===== src/rtl/multicycle_ctrl_if.sv =====
// Control bundle between the multicycle sequencer and the datapath/ALU.
// Latency: none, plain wires.
// Backpressure: mem_ready from memory stalls the sequencer in fetch/load/store states.
//   master: the control FSM. It reads instr, alu_result0 and mem_ready, and drives every select and enable.
//   slave : the datapath side. It drives instr, alu_result0 and mem_ready, and consumes the controls.
interface multicycle_ctrl_if;
    logic [31:0] instr;
    logic        alu_result0;
    logic        mem_ready;
    logic [4:0]  alu_func;
    logic [1:0]  alu_src_a;
    logic [1:0]  alu_src_b;
    logic [1:0]  result_src;
    logic [2:0]  imm_src;
    logic        adr_src;
    logic        ir_write;
    logic        pc_write;
    logic        reg_write;
    logic        mem_write;
    logic        illegal_instr;
    logic [3:0]  state;

    modport master (
        input  instr, alu_result0, mem_ready,
        output alu_func, alu_src_a, alu_src_b, result_src, imm_src, adr_src,
               ir_write, pc_write, reg_write, mem_write, illegal_instr, state
    );

    modport slave (
        output instr, alu_result0, mem_ready,
        input  alu_func, alu_src_a, alu_src_b, result_src, imm_src, adr_src,
               ir_write, pc_write, reg_write, mem_write, illegal_instr, state
    );
endinterface


===== src/rtl/multicycle_ctrl.sv =====
// Main control FSM for the multicycle RV32I+Zbb(count) core: fetch/decode/execute/mem/writeback.
// Latency: 3-5 cycles per instruction, plus one cycle per mem_ready-low cycle in FETCH/MEMREAD/MEMWRITE.
// Backpressure: holds FETCH, MEMREAD and MEMWRITE with stable outputs until mem_ready.
// Ports: clk and rst (synchronous, active high); bus (master) carries instr, alu_result0 and mem_ready in,
//        and ALU op, operand/result/immediate/address selects, write enables, illegal pulse and debug state out.
module multicycle_ctrl (
    input  logic               clk,
    input  logic               rst,
    multicycle_ctrl_if.master  bus
);
    typedef enum logic [3:0] {
        FETCH    = 4'd0,  DECODE = 4'd1, MEMADR = 4'd2,  MEMREAD  = 4'd3,
        MEMWB    = 4'd4,  MEMWRITE = 4'd5, EXEC_R = 4'd6, EXEC_I   = 4'd7,
        ALUWB    = 4'd8,  BRANCH = 4'd9, JAL    = 4'd10, JALR_ADR = 4'd11,
        LUI      = 4'd12
    } state_t;

    localparam logic [4:0] OP_AND = 5'd0,  OP_OR  = 5'd1,  OP_XOR = 5'd2,  OP_ADD  = 5'd3,
                           OP_SUB = 5'd4,  OP_SLT = 5'd5,  OP_LTU = 5'd6,  OP_GEU  = 5'd7,
                           OP_GE  = 5'd8,  OP_EQ  = 5'd9,  OP_NE  = 5'd10, OP_SRL  = 5'd11,
                           OP_SRA = 5'd12, OP_SLL = 5'd13, OP_PC4 = 5'd14, OP_PASS = 5'd15,
                           OP_CLZ = 5'd16, OP_CTZ = 5'd17, OP_CPOP = 5'd18;

    localparam logic [6:0] OPC_LOAD = 7'b0000011, OPC_STORE = 7'b0100011, OPC_OP  = 7'b0110011,
                           OPC_OPIMM = 7'b0010011, OPC_BRANCH = 7'b1100011, OPC_JAL = 7'b1101111,
                           OPC_JALR = 7'b1100111, OPC_LUI = 7'b0110111, OPC_AUIPC = 7'b0010111;

    // State-decoded outputs. They are registered alongside the state so they come straight off flops.
    typedef struct packed {
        logic [1:0] src_a;
        logic [1:0] src_b;
        logic [1:0] result_src;
        logic       adr_src;
        logic       reg_write;
        logic       mem_write;
        logic       pc_jump;
    } moore_t;

    function automatic moore_t moore_of(input state_t s);
        moore_t m;
        m = '0;
        case (s)
            FETCH:    begin m.src_b = 2'b10; m.result_src = 2'b10; end
            DECODE:   begin m.src_a = 2'b01; m.src_b = 2'b01; end
            MEMADR:   begin m.src_a = 2'b10; m.src_b = 2'b01; end
            MEMREAD:  m.adr_src = 1'b1;
            MEMWB:    begin m.result_src = 2'b01; m.reg_write = 1'b1; end
            MEMWRITE: begin m.adr_src = 1'b1; m.mem_write = 1'b1; end
            EXEC_R:   m.src_a = 2'b10;
            EXEC_I:   begin m.src_a = 2'b10; m.src_b = 2'b01; end
            ALUWB:    m.reg_write = 1'b1;
            BRANCH:   m.src_a = 2'b10;
            JAL:      begin m.src_a = 2'b01; m.pc_jump = 1'b1; end
            JALR_ADR: begin m.src_a = 2'b10; m.src_b = 2'b01; end
            LUI:      m.src_b = 2'b01;
            default:  m = '0;
        endcase
        return m;
    endfunction

    function automatic logic [4:0] f3_op(input logic [2:0] f3);
        case (f3)
            3'b000:  return OP_ADD;
            3'b001:  return OP_SLL;
            3'b010:  return OP_SLT;
            3'b011:  return OP_LTU;
            3'b100:  return OP_XOR;
            3'b101:  return OP_SRL;
            3'b110:  return OP_OR;
            default: return OP_AND;
        endcase
    endfunction

    logic [6:0] opcode;
    logic [2:0] funct3;
    logic [6:0] funct7;
    logic [4:0] rs2;
    logic       unused_instr_bits;
    assign opcode = bus.instr[6:0];
    assign funct3 = bus.instr[14:12];
    assign funct7 = bus.instr[31:25];
    assign rs2    = bus.instr[24:20];
    assign unused_instr_bits = ^bus.instr[19:15] ^ ^bus.instr[11:7];

    state_t     state_q, state_d, dec_next;
    moore_t     mo_q;
    logic [4:0] exec_op;
    logic       dec_illegal;

    // Instruction decode. The IR is stable from DECODE to the end of the instruction,
    // so exec_op can also drive alu_func in the EXEC and BRANCH states.
    always_comb begin
        exec_op     = OP_ADD;
        dec_illegal = 1'b0;
        dec_next    = FETCH;
        case (opcode)
            OPC_LOAD, OPC_STORE: dec_next = MEMADR;
            OPC_OP: begin
                dec_next = EXEC_R;
                if (funct7 == 7'b0000000)                          exec_op = f3_op(funct3);
                else if (funct7 == 7'b0100000 && funct3 == 3'b000) exec_op = OP_SUB;
                else if (funct7 == 7'b0100000 && funct3 == 3'b101) exec_op = OP_SRA;
                else                                               dec_illegal = 1'b1;
            end
            OPC_OPIMM: begin
                dec_next = EXEC_I;
                exec_op  = f3_op(funct3);
                if (funct3 == 3'b001) begin
                    if (funct7 == 7'b0110000) begin
                        // Zbb unary counts share the SLLI encoding space; rs2 picks the op.
                        case (rs2)
                            5'd0:    exec_op = OP_CLZ;
                            5'd1:    exec_op = OP_CTZ;
                            5'd2:    exec_op = OP_CPOP;
                            default: dec_illegal = 1'b1;
                        endcase
                    end else if (funct7 != 7'b0000000) begin
                        dec_illegal = 1'b1;
                    end
                end else if (funct3 == 3'b101) begin
                    if (funct7 == 7'b0100000)      exec_op = OP_SRA;
                    else if (funct7 != 7'b0000000) dec_illegal = 1'b1;
                end
            end
            OPC_BRANCH: begin
                dec_next = BRANCH;
                case (funct3)
                    3'b000:  exec_op = OP_EQ;
                    3'b001:  exec_op = OP_NE;
                    3'b100:  exec_op = OP_SLT;
                    3'b101:  exec_op = OP_GE;
                    3'b110:  exec_op = OP_LTU;
                    3'b111:  exec_op = OP_GEU;
                    default: dec_illegal = 1'b1;
                endcase
            end
            OPC_JAL:   dec_next = JAL;
            OPC_JALR:  dec_next = JALR_ADR;
            OPC_LUI:   dec_next = LUI;
            OPC_AUIPC: dec_next = ALUWB;   // DECODE already placed PC+imm in ALUOut
            default:   dec_illegal = 1'b1;
        endcase
        if (dec_illegal) dec_next = FETCH;
    end

    always_comb begin
        state_d = state_q;
        case (state_q)
            FETCH:    if (bus.mem_ready) state_d = DECODE;
            DECODE:   state_d = dec_next;
            MEMADR:   state_d = (opcode == OPC_STORE) ? MEMWRITE : MEMREAD;
            MEMREAD:  if (bus.mem_ready) state_d = MEMWB;
            MEMWRITE: if (bus.mem_ready) state_d = FETCH;
            EXEC_R, EXEC_I, LUI, JAL: state_d = ALUWB;
            JALR_ADR: state_d = JAL;
            default:  state_d = FETCH;   // MEMWB, ALUWB, BRANCH
        endcase
    end

    always_ff @(posedge clk) begin
        if (rst) begin
            state_q <= FETCH;
            mo_q    <= moore_of(FETCH);
        end else begin
            state_q <= state_d;
            mo_q    <= moore_of(state_d);
        end
    end

    always_comb begin
        case (opcode)
            OPC_STORE:          bus.imm_src = 3'b001;
            OPC_BRANCH:         bus.imm_src = 3'b010;
            OPC_JAL:            bus.imm_src = 3'b011;
            OPC_LUI, OPC_AUIPC: bus.imm_src = 3'b100;
            default:            bus.imm_src = 3'b000;
        endcase
    end

    always_comb begin
        case (state_q)
            EXEC_R, EXEC_I, BRANCH: bus.alu_func = exec_op;
            JAL:                    bus.alu_func = OP_PC4;
            LUI:                    bus.alu_func = OP_PASS;
            default:                bus.alu_func = OP_ADD;
        endcase
    end

    assign bus.alu_src_a  = mo_q.src_a;
    assign bus.alu_src_b  = mo_q.src_b;
    assign bus.result_src = mo_q.result_src;
    assign bus.adr_src    = mo_q.adr_src;
    assign bus.state      = state_q;

    // Enables are masked by rst so that an aborted instruction cannot write on the reset cycle.
    assign bus.ir_write      = !rst && (state_q == FETCH) && bus.mem_ready;
    assign bus.pc_write      = !rst && (((state_q == FETCH) && bus.mem_ready) ||
                                        ((state_q == BRANCH) && bus.alu_result0) || mo_q.pc_jump);
    assign bus.reg_write     = !rst && mo_q.reg_write;
    assign bus.mem_write     = !rst && mo_q.mem_write;
    assign bus.illegal_instr = !rst && (state_q == DECODE) && dec_illegal;
endmodule


===== src/flat_wrapper.sv =====
// flat-port wrapper written by rule: the top's interface ports become plain ports
module multicycle_ctrl_flat 
  (clk, rst, bus_instr, bus_alu_result0, bus_mem_ready, bus_alu_func, bus_alu_src_a, bus_alu_src_b, bus_result_src, bus_imm_src, bus_adr_src, bus_ir_write, bus_pc_write, bus_reg_write, bus_mem_write, bus_illegal_instr, bus_state);
  multicycle_ctrl_if bus_i ();
  input  logic clk;
  input  logic rst;
  input wire logic [$bits(bus_i.instr)-1:0] bus_instr;
  input wire logic [$bits(bus_i.alu_result0)-1:0] bus_alu_result0;
  input wire logic [$bits(bus_i.mem_ready)-1:0] bus_mem_ready;
  output wire logic [$bits(bus_i.alu_func)-1:0] bus_alu_func;
  output wire logic [$bits(bus_i.alu_src_a)-1:0] bus_alu_src_a;
  output wire logic [$bits(bus_i.alu_src_b)-1:0] bus_alu_src_b;
  output wire logic [$bits(bus_i.result_src)-1:0] bus_result_src;
  output wire logic [$bits(bus_i.imm_src)-1:0] bus_imm_src;
  output wire logic [$bits(bus_i.adr_src)-1:0] bus_adr_src;
  output wire logic [$bits(bus_i.ir_write)-1:0] bus_ir_write;
  output wire logic [$bits(bus_i.pc_write)-1:0] bus_pc_write;
  output wire logic [$bits(bus_i.reg_write)-1:0] bus_reg_write;
  output wire logic [$bits(bus_i.mem_write)-1:0] bus_mem_write;
  output wire logic [$bits(bus_i.illegal_instr)-1:0] bus_illegal_instr;
  output wire logic [$bits(bus_i.state)-1:0] bus_state;
  assign bus_i.instr = bus_instr;
  assign bus_i.alu_result0 = bus_alu_result0;
  assign bus_i.mem_ready = bus_mem_ready;
  assign bus_alu_func = bus_i.alu_func;
  assign bus_alu_src_a = bus_i.alu_src_a;
  assign bus_alu_src_b = bus_i.alu_src_b;
  assign bus_result_src = bus_i.result_src;
  assign bus_imm_src = bus_i.imm_src;
  assign bus_adr_src = bus_i.adr_src;
  assign bus_ir_write = bus_i.ir_write;
  assign bus_pc_write = bus_i.pc_write;
  assign bus_reg_write = bus_i.reg_write;
  assign bus_mem_write = bus_i.mem_write;
  assign bus_illegal_instr = bus_i.illegal_instr;
  assign bus_state = bus_i.state;
  multicycle_ctrl u_core (.clk(clk), .rst(rst), .bus(bus_i));
endmodule

===== config.mk =====
export PLATFORM = asap7
export DESIGN_NAME = multicycle_ctrl_flat
export DESIGN_NICKNAME = d
export VERILOG_FILES = /design/src/rtl/multicycle_ctrl_if.sv /design/src/rtl/multicycle_ctrl.sv /design/src/flat_wrapper.sv
export SDC_FILE = /design/constraint.sdc
export NUM_CORES = 1
export LEC_CHECK = 0
export ABC_AREA = 1
export BUFFER_PORTS_ARGS = -buffer_cell BUFx2_ASAP7_75t_R
export CAP_MARGIN = 40
export CORE_ASPECT_RATIO = 2
export CORE_UTILIZATION = 45
export CORNER = BC
export CTS_CLUSTER_DIAMETER = 10
export DETAILED_ROUTE_END_ITERATION = 16
export GPL_TIMING_DRIVEN = 0
export PLACE_DENSITY = 0.85
export SLEW_MARGIN = 0
export SYNTH_ARGS = -nofsm -noshare
export SYNTH_HDL_FRONTEND = slang
export SYNTH_SLANG_ARGS = --single-unit

===== constraint.sdc =====
# times in ps, capacitances in fF
create_clock -name clk -period 590 [get_ports clk]
set_input_delay 118 -clock clk [delete_from_list [all_inputs] [get_ports clk]]
set_output_delay 118 -clock clk [all_outputs]
set_load 2 [all_outputs]

# After elaboration in Yosys (flattened, before gate mapping)
# Index checks and enable logic that the tools add are counted.
dict set report totals {
  register_bits 14
  latchBits 0
  mem_bits_rw 0
  romBits 0
  inputBits 36
  out_inout_bits 24
  elab_cells 120
  memories 0
}
dict set report op_classes {
  add_sub_neg 0
  mul 0
  div 0
  n_lt_le_gt_ge 0
  eq_ne 42
  shift 0
  n_mux 38
  n_bitwise 0
  reduce_logical 32
}
# cell n
set ops {}
lappend ops {{$pmux W4 S7} 2}
lappend ops {{$pmux W5 S3} 3}
lappend ops {{$eq A4 B4 Y1 const B} 9}
lappend ops {{$eq A7 B6 Y1 const B} 5}
lappend ops {{$pmux W4 S8} 1}
lappend ops {{$eq A4 B3 Y1 const B} 7}
lappend ops {{$mux W5} 5}
lappend ops {{$mux W4} 6}
lappend ops {{$pmux W4 S6} 1}
lappend ops {{$eq A7 B7 Y1 const B} 3}
lappend ops {{$eq A4 B2 Y1 const B} 4}
lappend ops {{$eq A7 B5 Y1 const B} 2}
lappend ops {{$mux W1} 14}
lappend ops {{$eq A3 B3 Y1 const B} 4}
lappend ops {{$pmux W2 S2} 3}
lappend ops {{$pmux W3 S4} 1}
lappend ops {{$reduce_or A6 Y1} 2}
lappend ops {{$logic_and A1 B1 Y1} 11}
lappend ops {{$reduce_or A2 Y1} 5}
lappend ops {{$reduce_or A5 Y1} 2}
lappend ops {{$eq A4 B1 Y1 const B} 2}
lappend ops {{$logic_not A4 Y1} 2}
lappend ops {{$eq A7 B2 Y1 const B} 1}
lappend ops {{$logic_not A7 Y1} 1}
lappend ops {{13 further kinds} 16}

# Depth between registers and ports, before layout
# Gate-level depths: netlist (run 1).
dict set report depth {
  depth_word 11
  mapped_depth 13
  mapped_depth_nobuf 13
}

# Worst setup path before layout (run 1)
# Ideal clock, no wire load.
dict set report synth_path {
  path_type {input to output}
  from {input bus_instr[27]}
  to {output bus_alu_func[1]}
  arrival_ps 257.2
  required_ps 472.0
  path_slack_ps 214.8
  stages 8
  n_path_buf 0
  path_cell_list {NOR2x1 -> NAND2x1 -> NOR2x2 -> AND2x2 -> AND2x2 -> AO21x1 -> AND2x2 -> OR5x1}
}
dict set report synth_between {
  elab_chain_cells 7
}
# item line
set synth_lines {}
lappend synth_lines {{from (decl)} flat_wrapper.sv:7} ;# input wire logic [$bits(bus_i.instr)-1:0] bus_instr;
lappend synth_lines {{$eq A7 B6 Y1} {multicycle_ctrl.sv:101, multicycle_ctrl.sv:102, multicycle_ctrl.sv:121}}
lappend synth_lines {{$logic_and A1 B1 Y1} multicycle_ctrl.sv:102} ;# else if (funct7 == 7'b0100000 && funct3 == 3'b101) exec_op = OP_SRA;
lappend synth_lines {{$mux W4} multicycle_ctrl.sv:102}
lappend synth_lines {{$mux W5} multicycle_ctrl.sv:101} ;# else if (funct7 == 7'b0100000 && funct3 == 3'b000) exec_op = OP_SUB;
lappend synth_lines {{$mux W5} multicycle_ctrl.sv:100} ;# if (funct7 == 7'b0000000) exec_op = f3_op(funct3);
lappend synth_lines {{$pmux W5 S3 (*)} multicycle_ctrl.sv:96} ;# case (opcode)
lappend synth_lines {{$pmux W5 S3 (*)} multicycle_ctrl.sv:181} ;# case (state_q)
lappend synth_lines {{to (decl)} flat_wrapper.sv:10} ;# output wire logic [$bits(bus_i.alu_func)-1:0] bus_alu_func;
# Every way passes the cells marked *; elsewhere a longest branch is shown, timed or not.

# Final worst setup path (run 1)
dict set report layout_path {
  from {input bus_instr[3]}
  to {output bus_alu_func[1]}
}
dict set report layout_between {
  elab_chain_cells 3
}
# item line
set layout_lines {}
lappend layout_lines {{$eq A7 B7 Y1, or another cell as far along} multicycle_ctrl.sv:96}
lappend layout_lines {{$pmux W5 S3 (*)} multicycle_ctrl.sv:96}
lappend layout_lines {{$pmux W5 S3 (*)} multicycle_ctrl.sv:181}
# Marked as above.

==> impl_metrics.env, run 1 <==
export IMPL_critical_path_max_fanout=5
export IMPL_ys_seq_area_share_pct=16.07
export IMPL_hold_ws_ps=79.00
export IMPL_io_buffers=47
export IMPL_drc=0
export IMPL_wire_per_inst_microns=1.339
export IMPL_yosys_top_cells_area="DFFHQNx1 16%, NAND2x1 11%, NOR2x1 10%"
export IMPL_cts_buffer_depth=2
export IMPL_cp_arrival_ps=291
export IMPL_whs_path_depth=3
export IMPL_nFillCells=292
export IMPL_cts_setup_buffers=0
export IMPL_finalCritPeriodShare_pct=69.35
export IMPL_synth_fa_ha_area_share_pct=0
export IMPL_core_area_sq_um=50.71
export IMPL_cp_cell_sequence="BUFx2, NOR2x2, NAND2x2, NOR3x1, AND2x2, AO21x1, AND2x2, OR5x1, BUFx2"
export IMPL_io_pins=60
export IMPL_viasPerCell=5.353
export IMPL_slew_headroom_pct=79.44
export IMPL_syn_nets=268
export IMPL_wl_m3_microns=298
export IMPL_die_h_microns=12.24
export IMPL_r2r_start="u_core.bus.state[3]"
export IMPL_power_density_mw_per_mm2=2689
export IMPL_drv_cap=0
export IMPL_hp_class="flip-flop to flip-flop"
export IMPL_reg2regPathDepth=8
export IMPL_syn2layout_area_growth_pct=24.91
export IMPL_initial_core_util_pct=46.52
export IMPL_ir_drop_mv=1.248
export IMPL_row_count=37
export IMPL_cts_root_buffer="BUFx2"
export IMPL_fin_crit_ps=409.2
export IMPL_grt_max_degree=11
export IMPL_end_kind="primary output"
export IMPL_status="completed"
export IMPL_ctsHoldBuffers=0
export IMPL_clock_sinks=13
export IMPL_synth_top_area_cell="DFFHQNx1"
export IMPL_cp_start_kind="input pin"
export IMPL_cts_tree="done"
export IMPL_wl_m2_microns=118
export IMPL_cts_buffers=3
export IMPL_placed_area_sq_um=29.17
export IMPL_yosys_cell_types_count=34
export IMPL_top_layer_used="M5"
export IMPL_cp_slowest_cell="OR5x1"
export IMPL_synth_xor_area_share_pct=0.6799
export IMPL_finalWeightedCongestion=0.5073
export IMPL_yosysTopAreaCellShare_pct=16.07
export IMPL_avgSynthCellArea_sq_um=0.1017
export IMPL_drt_iter0_drc=35
export IMPL_dp_slack_ps=182.2
export IMPL_cts_htree_levels=1
export IMPL_cp_data_required_time_ps=472
export IMPL_num_vias=1911
export IMPL_power_uw=79.24
export IMPL_clock_latency_ps=30
export IMPL_grt_pass1_wl_microns=811
export IMPL_post_cts_resize_count=0
export IMPL_grt_usage_pct=7.085
export IMPL_finalWirelength_microns=478
export IMPL_reg2reg_slack_ps=362
export IMPL_max_freq_mhz=2444
export IMPL_worst_slew_pin_slew_ps=65.80
export IMPL_min_from="u_core.bus.state[1]"
export IMPL_synth_comb_area_leader="simple AND/OR/NAND/NOR gates"
export IMPL_fin_area_sq_um=29.47
export IMPL_drtPass1Iterations=2
export IMPL_antenna_cells=0
export IMPL_drive_gt1_share_pct=37.81
export IMPL_synthCells=232
export IMPL_synth_warnings=1
export IMPL_slew_violations=0
export IMPL_nNetsFinal=320
export IMPL_power_leakage_uw=0.01889
export IMPL_overflow=0
export IMPL_hpwl_microns=442.7
export IMPL_crit_type="input pin to primary output"
export IMPL_syn_area_sq_um=23.59
export IMPL_ant_nets=0
export IMPL_die_area_sq_um=87.12
export IMPL_finalSetupTns_ps=0
export IMPL_wl_m4_microns=45
export IMPL_synth_compound_area_share_pct=23.49
export IMPL_finalSetupViolCount=0
export IMPL_synth_seq_cells=13
export IMPL_holdPathEnd="u_core.bus.result_src[0]"
export IMPL_setup_ws_ps=180.8
export IMPL_rsz0062_at_grt="no"
export IMPL_die_w_microns=7.119
export IMPL_synthSimpleGateAreaFrac_pct=47.40
export IMPL_max_stage_delay_ps=28
export IMPL_r2r_end="u_core.bus.alu_src_b[0]"
export IMPL_hold_violations=0
export IMPL_grt_pass1_vias=2011
export IMPL_path_clk_slew_ps=17
export IMPL_fin_skew_ps=1.694
-- critical path, delay by kind of cell --
| family | cells | cell delay [ps] |
|---|---|---|
| AND/OR/NAND/NOR | 6 | 120 |
| AO/OA/AOI/OAI | 1 | 16 |
| buffers and inverters | 2 | 34 |
-- stage by stage --
stage | util (%) | cells
final | 58.11 | 357
after global routing | 58.11 | 357
after CTS | 58.11 | 357
after detailed placement | 57.53 | 353
after global placement | 57.53 | 353
after floorplan | - | 232
-- cell type report --
type / count / area (sq um) / area share, %
Sequential cell: 13 / 3.791 / 12.86
Timing Repair Buffer: 47 / 3.426 / 11.63
Buffer: 9 / 0.7290 / 2.474
Multi-Input combinational cell: 164 / 16.88 / 57.30
Clock buffer: 4 / 0.2916 / 0.9896
Tap cell: 74 / 2.158 / 7.323
Inverter: 46 / 2.187 / 7.422
-- power by group --
group / leakage, uW / total (uW) / switching (uW) / internal, uW
clock: 0.000174 / 19.5 / 10.5 / 9.01
combinational: 0.0166 / 25.7 / 15.5 / 10.2
sequential: 0.00210 / 34.1 / 0.388 / 33.7
total: 0.0189 / 79.2 / 26.4 / 52.9
-- how the worst max path moves through the flow --
| stage | startpoint | endpoint | slack, ps | cells after the start |
|---|---|---|---|---|
| global route | bus_instr[3] | bus_alu_func[1] | 176 | 9 |
| floorplan | bus_instr[27] | bus_alu_func[1] | 215 | 8 |
| CTS | bus_instr[3] | bus_alu_func[1] | 182 | 9 |
| finish | bus_instr[3] | bus_alu_func[1] | 181 | 9 |
| detailed placement | bus_instr[3] | bus_alu_func[1] | 182 | 9 |
| global placement | bus_instr[3] | bus_alu_func[1] | 181 | 9 |
-- cells by family after synthesis --
| family | Yosys count |
|---|---|
| xor gates and xnor gates | 1 |
| buffers and inverters | 55 |
| and+or+nand+nor | 114 |
| DFF | 13 |
| AOI/OAI and AO/OA | 49 |
-- flip-flops by register name, indices dropped and copies added (netlist names) --
name	count
u_core.bus.result_src	1
u_core.bus.alu_src_a	2
u_core.mo_q	3
u_core.bus.adr_src	1
u_core.bus.state	4
u_core.bus.alu_src_b	2
-- cells in the final DEF (no fill, tap or decap) --
master and instances:
BUFx2 59, INVx1 39, NAND2x1 29, NOR2x1 28, AND2x2 18, AND3x1 17
AOI21x1 13, DFFHQNx1 13, OAI21x1 12, AO21x1 10, INVx2 5, NOR2x2 5
OA21x2 5, OA211x2 4, NOR3x1 3, NAND3x1 3, AND2x4 2, OR4x1 2
NAND2x2 1, NAND3x2 1, BUFx6f 1, INVx5 1, INVx4 1, XOR2x2 1
OR5x1 1, AOI221x1 1, AO221x1 1, AOI22x1 1, OR3x1 1, AND4x1 1
AOI211x1 1, OR4x2 1, OR2x2 1, AO21x2 1
-- synth_stat cells, drive strengths merged --
| master | count |
|---|---|
| OA21 | 5 |
| NOR3 | 3 |
| AND4 | 1 |
| OA211 | 4 |
| AO21 | 11 |
| NOR2 | 33 |
| AOI22 | 1 |
| XOR2 | 1 |
| OR3 | 1 |
| OAI21 | 12 |
| INV | 46 |
| AOI21 | 13 |
| BUF | 9 |
| AND3 | 17 |
| AOI211 | 1 |
| OR2 | 1 |
| OR5 | 1 |
| OR4 | 3 |
| NAND3 | 4 |
| AOI221 | 1 |
| NAND2 | 30 |
| AO221 | 1 |
| AND2 | 20 |
| DFFHQN | 13 |
-- metal layers --
metal | up-vias | GRT usage (%)
M1 | 836 | -
M2 | 971 | 9.952
M3 | 85 | 18.33
M4 | 19 | 2.951
M5 | 0 | 2.117
M6 | 0 | 0
M7 | - | 0
Note: power is estimated with default switching activity, not from simulation.
==> inputs of run 2 (changes only) <==
PLACE_DENSITY = 0.87   (was 0.85)
clock period = 330 ps   (was 590 ps; I/O delays follow)
==> impl_metrics.env, run 2 (synthesis results as in run 1) <==
export IMPL_status="completed"
export IMPL_end_kind="primary output"
export IMPL_drtPass1Iterations=2
export IMPL_drc=0
export IMPL_cp_arrival_ps=242
export IMPL_core_area_sq_um=50.71
export IMPL_wire_per_inst_microns=1.345
export IMPL_cts_htree_levels=1
export IMPL_hold_ws_ps=50.33
export IMPL_finalCritPeriodShare_pct=93.21
export IMPL_max_freq_mhz=3251
export IMPL_slew_violations=0
export IMPL_antenna_cells=0
export IMPL_clock_sinks=13
export IMPL_num_vias=1970
export IMPL_cts_tree="done"
export IMPL_grt_pass1_wl_microns=803
export IMPL_grt_max_degree=11
export IMPL_ctsHoldBuffers=0
export IMPL_row_count=37
export IMPL_clock_latency_ps=31
export IMPL_nNetsFinal=320
export IMPL_final_cell_mix="59 x BUFx2, 39 x INVx1, 29 x NAND2x1"
export IMPL_io_pins=60
export IMPL_syn2layout_area_growth_pct=24.91
export IMPL_initial_core_util_pct=46.52
export IMPL_use_m2_pct=9.401
export IMPL_overflow=0
export IMPL_rsz0062_at_grt="no"
export IMPL_crit_type="input pin to primary output"
export IMPL_finalSetupTns_ps=0
export IMPL_hp_class="input pin to flip-flop"
export IMPL_drv_cap=0
export IMPL_dp_cells=353
export IMPL_grt_pass1_vias=2042
export IMPL_io_buffers=47
export IMPL_cp_cell_sequence="BUFx2, INVx1, NAND2x1, NOR3x1, AND2x2, AO21x1, AND2x2, OR5x1, BUFx2"
export IMPL_cp_data_required_time_ps=264
export IMPL_drt_iter0_drc=43
export IMPL_layout_commonest_cell="BUFx2"
export IMPL_cts_setup_buffers=0
export IMPL_nFillCells=295
export IMPL_cts_buffer_depth=2
export IMPL_viasPerCell=5.518
export IMPL_fin_crit_ps=307.6
export IMPL_grt_m4_usage_pct=2.467
export IMPL_cp_slowest_cell="NOR3x1"
export IMPL_slew_headroom_pct=79.48
export IMPL_max_stage_delay_ps=29
export IMPL_cts_root_buffer="BUFx2"
export IMPL_top_usage_layer="M3"
export IMPL_power_density_mw_per_mm2=4844
export IMPL_power_leakage_uw=0.01889
export IMPL_crit_family="simple AND/OR/NAND/NOR gates"
export IMPL_fin_skew_ps=1.720
export IMPL_die_area_sq_um=87.12
export IMPL_worst_slew_pin_slew_ps=65.66
export IMPL_ant_nets=0
export IMPL_path_clk_slew_ps=17
export IMPL_die_h_microns=12.24
export IMPL_post_cts_resize_count=0
export IMPL_drive_gt1_share_pct=37.81
export IMPL_hold_violations=0
export IMPL_critical_path_max_fanout=5
export IMPL_grt_usage_pct=6.931
export IMPL_finalSetupViolCount=0
export IMPL_die_w_microns=7.119
export IMPL_cp_start_kind="input pin"
export IMPL_ir_drop_mv=3.139
export IMPL_finalWirelength_microns=480
export IMPL_largest_reg_flops=4
export IMPL_grt_use_m3_pct=18.43
export IMPL_final_cells=357
export IMPL_path_buf_inv=3
export IMPL_cts_buffers=3
export IMPL_finalWeightedCongestion=0.5307
export IMPL_hpwl_microns=445.2
## run 2: cell counts in the layout (fill, tap and decap cells not counted)
Identical to the previous run, type by type.
## run 2: worst paths after layout
check / startpoint / end / slack [ps] / cells past startpoint
worst max-delay path: bus_instr[6] / bus_alu_func[1] / 22 / 9
worst min-delay path: rst / u_core.bus.alu_src_a[0] / 50 / 2
worst max register to register: u_core.bus.state[3] / u_core.bus.alu_src_b[0] / 102 / 8
worst min register to register: u_core.bus.state[1] / u_core.bus.result_src[0] / 77 / 3
## run 2: cell type report
type / count / area (sq um) / area share (%)
Buffer: 9 / 0.7290 / 2.474
Clock buffer: 4 / 0.2916 / 0.9896
Inverter: 46 / 2.187 / 7.422
Multi-Input combinational cell: 164 / 16.88 / 57.30
Sequential cell: 13 / 3.791 / 12.86
Tap cell: 74 / 2.158 / 7.323
Timing Repair Buffer: 47 / 3.426 / 11.63
## run 2: report_power, final
group	leakage (uW)	internal (uW)	total [uW]	switching, uW
clock network	0.000174	16.1	35.9	19.8
registers	0.00210	60.2	60.8	0.685
logic	0.0166	18.2	46.0	27.8
## run 2: per-stage QoR
stage	utilization, %	setup WS [ps]	power (uW)	cell area [sq um]
CTS	58.11	24.62	142.6	29.47
finish	58.11	22.39	142.7	29.47
global placement	57.53	25.99	108.3	29.17
global route	58.11	18.69	146.2	29.47
detailed placement	57.53	25.52	109.1	29.17
floorplan	-	58.85	93.72	23.59
## run 2: per-layer routing
metal	wire (microns)	vias up	share of wire, %
M1	-	836	-
M2	120	1016	25
M3	295	93	61
M4	44	25	9.2
M5	19	0	4.0
M6	0	0	0
M7	0	-	0
==> inputs of run 3 (changes only) <==
BUFFER_PORTS_ARGS = -buffer_cell BUFx3_ASAP7_75t_R   (was -buffer_cell BUFx2_ASAP7_75t_R)
==> impl_metrics.env, run 3 (synthesis results as in run 1) <==
export IMPL_hp_class="input pin to flip-flop"
export IMPL_drive_gt1_share_pct=37.81
export IMPL_io_pins=60
export IMPL_largest_reg_flops=4
export IMPL_dp_cells=353
export IMPL_use_m2_pct=9.305
export IMPL_hpwl_microns=438.2
export IMPL_die_w_microns=7.119
export IMPL_status="completed"
export IMPL_crit_type="input pin to primary output"
export IMPL_path_clk_slew_ps=19
export IMPL_cts_buffers=3
export IMPL_clock_latency_ps=31
export IMPL_max_stage_delay_ps=29
export IMPL_clock_sinks=13
export IMPL_hold_violations=0
export IMPL_finalCritPeriodShare_pct=91.57
export IMPL_fin_crit_ps=302.2
export IMPL_worst_slew_pin_slew_ps=63.32
export IMPL_antenna_cells=0
export IMPL_max_freq_mhz=3309
export IMPL_power_uw=162.6
export IMPL_io_buffers=47
export IMPL_netSwitchingFraction_pct=29.90
export IMPL_p_sw_uw=48.62
export IMPL_finalWeightedCongestion=0.5202
export IMPL_wire_per_inst_microns=1.311
export IMPL_initial_core_util_pct=46.52
export IMPL_cts_buffer_depth=2
export IMPL_power_share_clock_pct=32.4
export IMPL_layout_commonest_cell="BUFx3"
export IMPL_end_kind="primary output"
export IMPL_ir_drop_mv=4.303
export IMPL_final_cells=357
export IMPL_cts_tree="done"
export IMPL_power_internal_uw=114.0
export IMPL_post_cts_resize_count=0
export IMPL_nNetsFinal=320
export IMPL_slew_violations=0
export IMPL_critical_path_max_fanout=5
export IMPL_drv_cap=0
export IMPL_fin_skew_ps=2.384
export IMPL_cts_root_buffer="BUFx2"
export IMPL_top_usage_layer="M3"
export IMPL_row_count=37
export IMPL_cp_start_kind="input pin"
export IMPL_power_leakage_uw=0.02038
export IMPL_crit_family="simple AND/OR/NAND/NOR gates"
export IMPL_rsz0062_at_grt="no"
export IMPL_comb_power_share_pct=30.2
export IMPL_final_cell_mix="47 x BUFx3, 39 x INVx1, 29 x NAND2x1"
export IMPL_die_area_sq_um=87.12
export IMPL_power_density_mw_per_mm2=5364
export IMPL_nFillCells=277
export IMPL_drc=0
export IMPL_sequentialPowerShare_pct=37.4
export IMPL_drtPass1Iterations=3
export IMPL_ctsHoldBuffers=0
export IMPL_grt_max_degree=11
export IMPL_syn2layout_area_growth_pct=28.49
export IMPL_core_area_sq_um=50.71
export IMPL_ant_nets=0
export IMPL_path_buf_inv=2
export IMPL_num_vias=1892
export IMPL_cts_htree_levels=1
export IMPL_viasPerCell=5.300
export IMPL_cp_slowest_cell="OR5x1"
export IMPL_grt_pass1_vias=1969
export IMPL_overflow=0
export IMPL_finalSetupViolCount=0
export IMPL_cp_cell_sequence="BUFx3, AND2x4, NAND2x2, NOR3x1, AND2x2, AO21x1, AND2x2, OR5x1, BUFx3"
export IMPL_die_h_microns=12.24
export IMPL_grt_pass1_wl_microns=784
export IMPL_cts_setup_buffers=0
export IMPL_grt_use_m3_pct=17.95
export IMPL_cp_data_required_time_ps=264
export IMPL_drt_iter0_drc=24
export IMPL_cp_arrival_ps=236
export IMPL_finalSetupTns_ps=0
export IMPL_grt_m4_usage_pct=2.661
export IMPL_finalWirelength_microns=468
export IMPL_slew_headroom_pct=80.21
export IMPL_grt_usage_pct=6.831
[run 3: cell count changes in the layout (fill, tap and decap cells not counted)]
cell,change
BUFx12,+1
BUFx2,-48
BUFx3,+47
[run 3: layer usage]
metal | wire length, microns | vias up
M3 | 287 | 79
M5 | 18 | 0
M4 | 44 | 20
M1 | - | 836
M6 | 0 | 0
M2 | 117 | 957
M7 | 0 | -
[run 3: power groups by stage]
stage	sequential (uW)	combinational, uW	clock (uW)
after detailed placement	63.0	49.1	0
after floorplan	62.9	30.8	0
after global placement	63.0	48.6	0
final	60.8	49.1	52.7
after global routing	60.8	51.0	54.4
after CTS	60.8	49.2	52.9
[run 3: through the flow]
step | worst slack, ps | util [%] | cell area (sq um) | hold WS [ps]
2_1_floorplan | 58.85 | - | 23.59 | 69.95
3_3_place_gp | 29.64 | 58.88 | 29.86 | 75.90
3_5_place_dp | 29.50 | 58.88 | 29.86 | 76.34
4_1_cts | 28.54 | 59.78 | 30.31 | 49.88
5_1_grt | 21.91 | 59.78 | 30.31 | 50.31
6_report | 27.82 | 59.78 | 30.31 | 49.91
[run 3: final timing paths]
check	start	endpoint	slack [ps]	cells after the start
worst max-delay path	bus_instr[1]	bus_alu_func[1]	28	9
worst min-delay path	rst	u_core.bus.alu_src_a[0]	50	2
worst max register to register	u_core.bus.state[2]	u_core.mo_q[2]	104	10
worst min register to register	u_core.bus.state[1]	u_core.bus.result_src[0]	78	3
[run 3: layout make-up]
| cell class | instances | area, sq um | area share, % |
|---|---|---|---|
| inverter | 46 | 2.187 | 7.215 |
| clock buffer | 4 | 0.4520 | 1.491 |
| multi-input combinational | 164 | 16.88 | 55.70 |
| sequential | 13 | 3.791 | 12.51 |
| buffer | 9 | 0.7290 | 2.405 |
| timing repair buffer | 47 | 4.112 | 13.56 |
| tap | 74 | 2.158 | 7.119 |
[run 3: worst reg2reg max path, stage delays in order (launching register included)]
cell and delay, ps:
DFFHQNx1 46, INVx2 15, NOR2x1 14, AND3x1 19, AO21x1 23, OR3x1 24
AOI21x1 24, INVx2 14, NAND2x1 15, NOR2x1 11, AO21x2 20
